[src/rtl/sc_reg_nivel_ctrl.sv]
// Level register/controller: edge-triggered up/down stepping, clear, clamped load, change pulse.
// Optional step cooldown enabled by defining SC_REG_NIVEL_COOLDOWN_EN.
module sc_reg_nivel_ctrl #(
   parameter int NIVEL_DATAWIDTH = 3,
   parameter int NIVEL_MAX       = 5,
   parameter int NIVEL_INIT      = 0,
   parameter int NIVEL_WRAP      = 0,
   parameter int COOLDOWN_CYCLES = 4
) (
   input  logic                       SC_RegNIVEL_CLOCK_50,
   input  logic                       SC_RegNIVEL_RESET_InHigh,
   input  logic                       SC_RegNIVEL_clear_InLow,
   input  logic                       SC_RegNIVEL_load_InLow,
   input  logic [NIVEL_DATAWIDTH-1:0] SC_RegNIVEL_data_InBUS,
   input  logic                       SC_RegNIVEL_up_InLow,
   input  logic                       SC_RegNIVEL_down_InLow,
   output logic [NIVEL_DATAWIDTH-1:0] SC_RegNIVEL_data_OutBUS,
   output logic                       SC_RegNIVEL_changed_OutHigh,
   output logic                       SC_RegNIVEL_max_OutHigh,
   output logic                       SC_RegNIVEL_min_OutHigh,
   output logic                       SC_RegNIVEL_busy_OutHigh
);

   localparam int W = NIVEL_DATAWIDTH;
   localparam logic [W-1:0] MAX_V  = W'(NIVEL_MAX);
   localparam logic [W-1:0] INIT_V = W'(NIVEL_INIT);
   localparam logic [W-1:0] ZERO_V = '0;
   localparam logic [W-1:0] ONE_V  = W'(1);

   logic [W-1:0] levelReg, levelNext, levelStep;
   logic         changedReg;
   logic         upPrevReg, downPrevReg;
   logic         upEvent, downEvent, stepAllowed, stepTaken;

`ifdef SC_REG_NIVEL_COOLDOWN_EN
   localparam int CW = $clog2(COOLDOWN_CYCLES + 1);
   localparam logic [CW-1:0] CD_LOAD = CW'(COOLDOWN_CYCLES);
   logic [CW-1:0] cntReg, cntNext;

   // A count of 1 expires at this very edge, so a new step may already be taken.
   assign stepAllowed = (cntReg <= CW'(1));

   always_comb begin
      cntNext = cntReg;
      if (!SC_RegNIVEL_clear_InLow)
         cntNext = '0;
      else if (stepTaken)
         cntNext = CD_LOAD;
      else if (cntReg != '0)
         cntNext = cntReg - CW'(1);
   end

   always_ff @(posedge SC_RegNIVEL_CLOCK_50 or posedge SC_RegNIVEL_RESET_InHigh) begin
      if (SC_RegNIVEL_RESET_InHigh)
         cntReg <= '0;
      else
         cntReg <= cntNext;
   end

   assign SC_RegNIVEL_busy_OutHigh = (cntReg != '0);
`else
   assign stepAllowed = 1'b1;
   // Constant-false expression keeps the cooldown parameter referenced in this build.
   assign SC_RegNIVEL_busy_OutHigh = (COOLDOWN_CYCLES < 0);
`endif

   assign upEvent   = upPrevReg   & ~SC_RegNIVEL_up_InLow;
   assign downEvent = downPrevReg & ~SC_RegNIVEL_down_InLow;

   always_comb begin
      levelStep = levelReg;
      if (stepAllowed && upEvent && !downEvent) begin
         if (levelReg == MAX_V)
            levelStep = (NIVEL_WRAP != 0) ? ZERO_V : levelReg;
         else
            levelStep = levelReg + ONE_V;
      end else if (stepAllowed && downEvent && !upEvent) begin
         if (levelReg == ZERO_V)
            levelStep = (NIVEL_WRAP != 0) ? MAX_V : levelReg;
         else
            levelStep = levelReg - ONE_V;
      end
   end

   always_comb begin
      levelNext = levelStep;
      if (!SC_RegNIVEL_clear_InLow)
         levelNext = INIT_V;
      else if (!SC_RegNIVEL_load_InLow)
         levelNext = (SC_RegNIVEL_data_InBUS > MAX_V) ? MAX_V : SC_RegNIVEL_data_InBUS;
   end

   // Only a step that actually moves the level counts (saturated no-ops do not).
   assign stepTaken = SC_RegNIVEL_clear_InLow & SC_RegNIVEL_load_InLow & (levelStep != levelReg);

   always_ff @(posedge SC_RegNIVEL_CLOCK_50 or posedge SC_RegNIVEL_RESET_InHigh) begin
      if (SC_RegNIVEL_RESET_InHigh) begin
         levelReg    <= INIT_V;
         changedReg  <= 1'b0;
         upPrevReg   <= 1'b1;
         downPrevReg <= 1'b1;
      end else begin
         levelReg    <= levelNext;
         changedReg  <= (levelNext != levelReg);
         upPrevReg   <= SC_RegNIVEL_up_InLow;
         downPrevReg <= SC_RegNIVEL_down_InLow;
      end
   end

   assign SC_RegNIVEL_data_OutBUS     = levelReg;
   assign SC_RegNIVEL_changed_OutHigh = changedReg;
   assign SC_RegNIVEL_max_OutHigh     = (levelReg == MAX_V);
   assign SC_RegNIVEL_min_OutHigh     = (levelReg == ZERO_V);

endmodule
[config.mk]
export PLATFORM = ihp-sg13g2
export DESIGN_NAME = sc_reg_nivel_ctrl
export DESIGN_NICKNAME = d
export VERILOG_FILES = /design/src/rtl/sc_reg_nivel_ctrl.sv
export SDC_FILE = /design/constraint.sdc
export NUM_CORES = 1
export LEC_CHECK = 0
export ABC_AREA = 1
export ABC_CLOCK_PERIOD_IN_PS = 1100
export BUFFER_PORTS_ARGS = -buffer_cell sg13g2_buf_2
export CAP_MARGIN = 30
export CORE_AREA = 18 18 81 84
export CTS_BUF_LIST = sg13g2_buf_8
export CTS_CLUSTER_SIZE = 6
export DETAILED_ROUTE_END_ITERATION = 12
export DIE_AREA = 0 0 99 102
export GPL_TIMING_DRIVEN = 0
export SETUP_SLACK_MARGIN = 0.2
export SYNTH_ARGS = -nofsm -noshare
export SYNTH_HDL_FRONTEND = slang
export SYNTH_SLANG_ARGS = --single-unit
[constraint.sdc]
create_clock -name SC_RegNIVEL_CLOCK_50 -period 1.1 [get_ports SC_RegNIVEL_CLOCK_50]
set_input_delay 0.165 -clock SC_RegNIVEL_CLOCK_50 [delete_from_list [all_inputs] [get_ports SC_RegNIVEL_CLOCK_50]]
set_output_delay 0.165 -clock SC_RegNIVEL_CLOCK_50 [all_outputs]
set_load 0.01 [all_outputs]
Yosys cells after proc, flatten, opt, wreduce, memory -nomap -nowiden
Cells that the tools add are included. W data, S select, Z words.

Register bits after elaboration: 6. Bits of input ports: 9. Output and inout port bits: 7. Word-level logic and storage cells: 25.

$add $sub $neg: 2. Magnitude comparators: 1. Equality and inequality tests: 2. Mux-type cells: 7. Bitwise gates (word level): 4. Reductions and logical operators: 5.

Operator list (number): $mux W3 (7); $add A3 B1 Y3 const B (1); $eq A3 B3 Y1 const B (1); $gt A3 B3 Y1 const B (1); $logic_not A3 Y1 (1); $ne A3 B3 Y1 (1); $sub A3 B1 Y3 const B (1); $and A1 B1 Y1 (2); $logic_and A1 B1 Y1 (2); $logic_not A1 Y1 (2); $not A1 Y1 (2).

Logic depth before layout (Yosys ltp)
Gate-level depths: netlist (run 1).

Depth in word-level cells: 9. Mapped depth: 13. Gate-level depth less buffers: 13.

Least setup slack after synthesis (run 1)
Ideal clock, no wire load.

Kind: reg2reg. From: reg levelReg[1], in the netlist SC_RegNIVEL_data_OutBUS[1]. To: reg changedReg, in the netlist SC_RegNIVEL_changed_OutHigh. Library setup time: 0.119 ns. Data arrival time: 0.857 ns. Data required time: 0.981 ns. Slack: 0.123 ns. Stages on the path, launching flop included: 11. Buffers on the path: 0. Period minus slack after synthesis: 0.977 ns. Path through: dfrbpq_1 -> nor3_1 -> nor2_1 -> nand2_1 -> nand2_1 -> nand2_1 -> nand2_2 -> nand2_2 -> nand2_1 -> nand2_1 -> nand2_1.

Longest elaborated chain between the ends: 7. Elaborated cells between the ends (all ways): 11. Classes of those cells: add/sub (2); eq/ne (2); mux (6); reduce/logical (1).

RTL lines: start, declared (line 30) `logic [W-1:0] levelReg, levelNext, levelStep;`; start signal, assigned (line 103) `levelReg <= levelNext;`; $logic_not A3 Y1; net SC_RegNIVEL_min_OutHigh (line 20) `output logic SC_RegNIVEL_min_OutHigh,`; $mux W3 (line 78) `if (levelReg == ZERO_V)`; $mux W3 (line 77) `end else if (stepAllowed && downEvent && !upEvent) begin`; $mux W3 (line 72) `if (stepAllowed && upEvent && !downEvent) begin`; $mux W3 (line 89) `else if (!SC_RegNIVEL_load_InLow)`; $mux W3 (line 87) `if (!SC_RegNIVEL_clear_InLow)`; $ne A3 B3 Y1 (line 104) `changedReg <= (levelNext != levelReg);`; end signal, assigned (line 104); end, declared (line 31) `logic changedReg;`.

The timed path passes the listed nets, and every way through them passes these cells.

Final worst setup path (run 1)
From: reg upPrevReg. To: reg changedReg, in the netlist SC_RegNIVEL_changed_OutHigh.

Longest elaborated chain between the ends: 8. Elaborated cells between the ends (all ways): 9. Classes of those cells: eq/ne (1); mux (4); bitwise (1); reduce/logical (3).

RTL lines: start, declared (line 32) `logic upPrevReg, downPrevReg;`; start signal, assigned (line 105) `upPrevReg <= SC_RegNIVEL_up_InLow;`; $and A1 B1 Y1 * (line 67) `assign upEvent = upPrevReg & ~SC_RegNIVEL_up_InLow;`; $logic_not A1 Y1 (line 77); $logic_and A1 B1 Y1 (line 77); $mux W3 (line 77); $mux W3 * (line 72); $mux W3 * (line 89); $mux W3 * (line 87); $ne A3 B3 Y1 * (line 104).

Every way passes the cells marked *; elsewhere a longest branch is shown, timed or not.

==> results of run 1 <==
-- path summary, 6_finish.rpt --
path	start	endpoint	slack, ns	cells after the start
max	upPrevReg	SC_RegNIVEL_changed_OutHigh	0.12	12
min	SC_RegNIVEL_down_InLow	downPrevReg	0.17	2
max reg2reg	upPrevReg	SC_RegNIVEL_changed_OutHigh	0.12	12
min reg2reg	SC_RegNIVEL_data_OutBUS[2]	SC_RegNIVEL_changed_OutHigh	0.47	4
max in group asynchronous	SC_RegNIVEL_RESET_InHigh	SC_RegNIVEL_changed_OutHigh	0.70	2
min in group asynchronous	SC_RegNIVEL_RESET_InHigh	upPrevReg	0.37	2
-- cell usage after synthesis --
| cell type | n |
|---|---|
| nand2_2 | 12 |
| nand3_1 | 7 |
| buf_1 | 1 |
| nor3_1 | 2 |
| inv_2 | 1 |
| inv_1 | 11 |
| nor2b_1 | 1 |
| nor2_2 | 5 |
| nand2_1 | 17 |
| nor2_1 | 4 |
| o21ai_1 | 2 |
| inv_4 | 1 |
| dfrbpq_1 | 6 |
| a21oi_1 | 3 |
| tielo | 1 |
| nand2b_1 | 2 |
-- routing by layer --
| layer | share of wire [%] | track usage, % | up-vias |
|---|---|---|---|
| Metal5 | 0 | 0 | - |
| Metal4 | 2.1 | 0 | 0 |
| Metal3 | 38 | 4.051 | 8 |
| Metal2 | 60 | 6.864 | 210 |
| Metal1 | - | - | 298 |
-- layout make-up --
cell class	instances	area, sq um	share of cell area (%)
plain buffers	1	7.258	0.5682
clock buffers	3	70.76	5.540
inverters	13	85.28	6.676
multi-input cells	55	535.2	41.90
flip-flops and latches	6	301.2	23.58
tie cells	1	7.258	0.5682
repair buffers	29	270.3	21.16
-- state kept, by name (all words and copies together) (netlist names) --
signal / count
downPrevReg: 1
SC_RegNIVEL_data_OutBUS: 3
upPrevReg: 1
SC_RegNIVEL_changed_OutHigh: 1
-- power groups by stage --
stage / sequential, W / clock (W) / combinational [W]
2_1_floorplan: 0.000327 / 0 / 0.0000650
3_3_place_gp: 0.000328 / 0 / 0.000104
3_5_place_dp: 0.000320 / 0 / 0.000115
4_1_cts: 0.000320 / 0.000264 / 0.000139
5_1_grt: 0.000322 / 0.000276 / 0.000167
6_report: 0.000321 / 0.000260 / 0.000151
-- per-stage QoR --
step	hold WS, ns	instances	setup TNS, ns
global placement	0.2906	90	0
CTS	0.1685	106	0
finish	0.1676	108	0
detailed placement	0.2936	92	-0.01772
global route	0.1762	108	0
floorplan	0.2156	76	0
-- cells by family after synthesis --
| kind of cell | after synthesis |
|---|---|
| and+or+nand+nor | 50 |
| other | 1 |
| DFF | 6 |
| AOI/OAI and AO/OA | 5 |
| buffers and inverters | 14 |
-- critical path: stages (launching register included) --
cell and delay (ns):
dfrbpq_2 0.18, inv_2 0.03, nand2_2 0.06, nor2_2 0.09
nand3_1 0.12, nand2_2 0.05, nand2_2 0.05, nand2_2 0.04
nand2_2 0.05, nand2_1 0.04, nand2_2 0.06, nor2_2 0.05
nand2_1 0.04
-- timing repair --
action                     in CTS  in global routing
pin swaps                       7                  7
setup endpoints to repair       5                  5
gates resized for setup        12                 10
setup buffers                  11                  2
==> results.py, run 1 <==
metrics = {
    "drt": {
        "drt_wl_total_mm": 1.963,
        "drtIter0Drc": 51,
        "vias": 516,
        "wire_per_inst_um": 18.18,
        "via_per_inst": 4.778,
        "route.metal3.wl_um": 752,
        "drc": 0,
        "ant_nets": 0,
        "drt_first_pass_iters": 4,
        "drt-metal2-wl_mm": 1.169,
        "wl_metal4_um": 41,
    },
    "placement": {
        "preCtsSetupSlack_ns": -0.01772,
        "place_hpwl_mm": 1.357,
        "dpl-instance-area_sq_um": 1031,
        "portBuffers": 14,
        "place_congestion": 0.5091,
    },
    "timing": {
        "drv_fanout": 0,
        "fin_crit_ns": 0.9808,
        "fin_skew_ns": 0.00006251,
        "layout_setup_ws_ns": 0.1192,
        "fmax_ghz": 1.020,
        "rsz0062_at_grt": "true",
        "relSlewSlack_pct": 93.59,
        "fin_crit_sh_pct": 89.16,
        "finalSetupViolCount": 0,
        "worstMarginPinSlew_ns": 0.1608,
        "hold_viol_final": 0,
        "drv_slew": 0,
    },
    "power": {
        "swShare_pct": 20.30,
        "comb_power_share_pct": 20.6,
        "p_total_w": 0.0007321,
        "clock_power_share_pct": 35.5,
        "leakage_nw": 177.1,
        "power.density_nw_per_um2": 573.1,
        "power_frac_seq_pct": 43.9,
        "ir_worst_vdd_v": 0.003726,
        "p_int_w": 0.0005833,
        "switching_power_w": 0.0001486,
    },
    "global_routing": {
        "grt_use_total_pct": 2.660,
        "grt_max_degree": 8,
        "first_global_vias": 534,
        "grt_pass1_wl_mm": 2.944,
        "antenna_found_initial": 0,
        "overflow": 0,
    },
    "die": {
        "well_tap_count": 0,
        "start_util_pct": 21.90,
        "ios": 16,
        "rows": 17,
        "die_w_um": 99,
        "core_area_sq_um": 4010,
        "fp.dieH_um": 102,
        "dieArea_sq_um": 10100,
    },
    "worst_setup_path": {
        "cp_max_fo": 3,
        "cp.arrival_ns": 0.98,
        "crit_type": "flop to flop",
        "worstPathRequired_ns": 1.10,
        "worstSetupStartpointType": "flop",
        "endpoint_kind": "flop",
    },
    "status": {
        "outcome": "completed",
    },
    "clock_network": {
        "clk_latency_ns": 0.12,
        "cts.path.max_buffers": 2,
        "cts.reportedPaths.clkPinSlew_ns": 0.02,
        "cts_tree": "built",
        "root_buffer": "buf_8",
        "cts-hold-fix-buffers": 0,
        "cts_made_buffers": 3,
        "clock-sinks": 6,
        "htree_levels": 1,
    },
    "synthesis": {
        "ys_seq_area_share_pct": 33.47,
        "synth_comb_area_leader": "simple AND/OR/NAND/NOR gates",
        "synth.area.mux_share_pct": 0,
        "synth_top_area_cell": "dfrbpq_1",
        "synth.area.top_cells": "dfrbpq_1 (33%), nand2_2 (15%), nand2_1 (14%)",
        "ys_seq_elements": 6,
        "yosys.area_share.simple_pct": 50.83,
        "avgSynthCellArea_sq_um": 11.55,
        "ys_warn_count": 1,
        "synth_area_sq_um": 878.2,
        "synth_compound_area_share_pct": 5.165,
        "synth_top_area_share_pct": 33.47,
        "synth-xor-area-share_pct": 0,
        "ys_types": 16,
        "synth_cells": 76,
        "syn-num-nets": 85,
    },
    "finish": {
        "drive_gt1_share_pct": 51.85,
        "diodes": 0,
        "fin_util_pct": 31.86,
        "final_cell_mix": "nand2_2 (22), buf_2 (15), buf_1 (13), inv_1 (9)",
        "syn_to_final_growth_pct": 45.45,
        "design_area_sq_um": 1277,
        "fill_cells": 283,
        "nets": 119,
        "final_common_cell": "nand2_2",
    },
    "hold_path": {
        "min_path_type": "input port to flop",
    },
    "flow_run": {
        "maxCapViolCount": 0,
    },
}
Power figures use the tool's default switching activity.
==> inputs of run 2 (changes only) <==
Settings changed: CAP_MARGIN 30 to 20, PLACE_DENSITY from default to 0.43.
==> run 2 against run 1 <==
Power up 0.67%. Critical path depth unchanged. Via count is 0.58% lower. Hold slack barely moved. Sequential share of layout area increased by 0.44 points. Highest routed layer unchanged. Clock-buffer cell count is the same. Sequential power hardly changed. Final area down 2.4%. Worst setup slack got worse by 0.0010 ns. Clock power rose by 5%.
==> results.py, run 2 (synthesis gave the netlist of run 1 again) <==
metrics = {
    "power": {
        "power.density_nw_per_um2": 591.2,
        "switching_power_w": 0.0001550,
        "leakage_nw": 177.9,
        "comb_power_share_pct": 19.4,
        "power_frac_seq_pct": 43.4,
        "p_int_w": 0.0005818,
        "ir_worst_vdd_v": 0.002525,
        "swShare_pct": 21.03,
        "clock_power_share_pct": 37.1,
    },
    "placement": {
        "place_inst": 92,
        "place_congestion": 0.4880,
        "portBuffers": 14,
        "place_hpwl_mm": 1.502,
    },
    "finish": {
        "nets": 116,
        "register_area_sq_um": 299.4,
        "multi_input_area_sq_um": 520.7,
        "stdcell_count": 106,
        "largest_reg_flops": 3,
        "final_cell_mix": "nand2_2 (18), buf_2 (15), nand2_1 (11), buf_1 (10), inv_1 (9)",
        "fill_cells": 289,
        "syn_to_final_growth_pct": 41.94,
        "diodes": 0,
        "fin_util_pct": 31.09,
        "final_common_cell": "nand2_2",
        "drive_gt1_share_pct": 49.06,
    },
    "hold_path": {
        "min_path_type": "input port to flop",
    },
    "die": {
        "core_area_sq_um": 4010,
        "ios": 16,
        "dieArea_sq_um": 10100,
        "start_util_pct": 21.90,
        "well_tap_count": 0,
        "fp.dieH_um": 102,
        "die_w_um": 99,
        "rows": 17,
    },
    "global_routing": {
        "grt_pass1_wl_mm": 3.326,
        "grt_use_total_pct": 3.035,
        "antenna_found_initial": 0,
        "grt_max_degree": 8,
        "overflow": 0,
        "first_global_vias": 558,
    },
    "clock_network": {
        "clk_latency_ns": 0.12,
        "clock-sinks": 6,
        "cts-hold-fix-buffers": 0,
        "root_buffer": "buf_8",
        "cts_made_buffers": 3,
        "cts.reportedPaths.clkPinSlew_ns": 0.02,
        "cts.path.max_buffers": 2,
        "htree_levels": 1,
        "cts_tree": "built",
    },
    "drt": {
        "drt_wl_total_mm": 1.919,
        "drt-metal2-wl_mm": 1.033,
        "drtIter0Drc": 25,
        "ant_nets": 0,
        "via_per_inst": 4.840,
        "route.metal3.wl_um": 857,
        "wl_metal4_um": 27,
        "vias": 513,
        "drt_first_pass_iters": 4,
        "drc": 0,
        "wire_per_inst_um": 18.10,
    },
    "worst_setup_path": {
        "crit_family": "simple AND/OR/NAND/NOR gates",
        "cp.arrival_ns": 0.99,
        "worstPathRequired_ns": 1.10,
        "crit_buf_inv": 1,
        "endpoint_kind": "flop",
        "cp_max_fo": 2,
        "worstSetupStartpointType": "flop",
        "cp_slowest_cell": "dfrbpq_2",
        "cp_cell_sequence": "buf_2 -> nor2_2 -> nand2_2 -> nor2_2 -> nand2b_1 -> nand2_2 -> nand2_2 -> nand2_2 -> nand2_2 -> nand2_2 -> nor2_2 -> nand2_2",
        "rrSetupSlack_ns": 0.12,
        "crit_type": "flop to flop",
        "crit_top_cell": "nand2_2",
        "critPathMaxStageDelay_ns": 0.18,
    },
    "flow_run": {
        "maxCapViolCount": 0,
    },
    "timing": {
        "fin_crit_ns": 0.9818,
        "relSlewSlack_pct": 93.22,
        "fmax_ghz": 1.019,
        "drv_fanout": 0,
        "finalSetupViolCount": 0,
        "hold_viol_final": 0,
        "fin_skew_ns": 0.001647,
        "rsz0062_at_grt": "true",
        "drv_slew": 0,
        "worstMarginPinSlew_ns": 0.1700,
        "fin_crit_sh_pct": 89.25,
    },
    "status": {
        "outcome": "completed",
    },
}
run 2: cell types whose count changed in the layout (fill, tap and decap cells not counted), sizes merged:
cell | before | now
buf | 33 | 30
inv | 13 | 14
run 2: worst register-to-register path, stage by stage, from the launching register on:
cell,delay [ns]
dfrbpq_2,0.18
buf_2,0.08
nor2_2,0.07
nand2_2,0.06
nor2_2,0.07
nand2b_1,0.08
nand2_2,0.05
nand2_2,0.05
nand2_2,0.06
nand2_2,0.04
nand2_2,0.04
nor2_2,0.05
nand2_2,0.04
run 2: area by class of cell:
class	instances	area share (%)
Buffer	1	0.5822
Clock buffer	3	5.677
Clock inverter	1	0.4367
Inverter	13	6.987
Multi-Input combinational cell	55	41.78
Sequential cell	6	24.02
Tie cell	1	0.5822
Timing Repair Buffer	26	19.94
run 2: path summary, 6_finish.rpt:
check	startpoint	depth (start not counted)	end
min in group asynchronous	SC_RegNIVEL_RESET_InHigh	2	upPrevReg
max	SC_RegNIVEL_data_OutBUS[0]	12	SC_RegNIVEL_changed_OutHigh
min	SC_RegNIVEL_down_InLow	2	downPrevReg
min reg2reg	SC_RegNIVEL_data_OutBUS[2]	4	SC_RegNIVEL_changed_OutHigh
max in group asynchronous	SC_RegNIVEL_RESET_InHigh	2	SC_RegNIVEL_data_OutBUS[1]
max reg2reg	SC_RegNIVEL_data_OutBUS[0]	12	SC_RegNIVEL_changed_OutHigh
run 2: through the flow:
stage               setup slack (ns)  setup TNS (ns)  hold WS [ns]  total power (W)  area, sq um
floorplan                     0.2022               0        0.2156        0.0003924        889.1
global placement             0.06164               0        0.2886        0.0004341         1016
detailed placement          -0.02956        -0.02956        0.2960        0.0004372         1031
CTS                           0.1254               0        0.1669        0.0007376         1221
global route                 0.03383               0        0.1761        0.0007724         1246
finish                        0.1182               0        0.1674        0.0007370         1246
run 2: repair_timing:
item	4_1_cts	5_1_grt
setup buffers	10	0
pin swaps	7	7
resized for setup	10	8
endpoints found under the hold margin	0	0
endpoints found under the setup margin	5	5
run 2: power groups by stage:
| stage | logic, W | clock network, W | registers (W) |
|---|---|---|---|
| floorplan | 0.0000650 | 0 | 0.000327 |
| global placement | 0.000105 | 0 | 0.000329 |
| detailed placement | 0.000117 | 0 | 0.000320 |
| CTS | 0.000138 | 0.000279 | 0.000320 |
| global route | 0.000161 | 0.000289 | 0.000322 |
| finish | 0.000143 | 0.000274 | 0.000320 |
run 2: layer usage:
layer | global-route usage, % | share of wire [%] | vias up
Metal2 | 7.334 | 54 | 214
Metal4 | 0 | 1.4 | 0
Metal5 | 0 | 0 | -
Metal1 | - | - | 292
Metal3 | 5.017 | 45 | 7
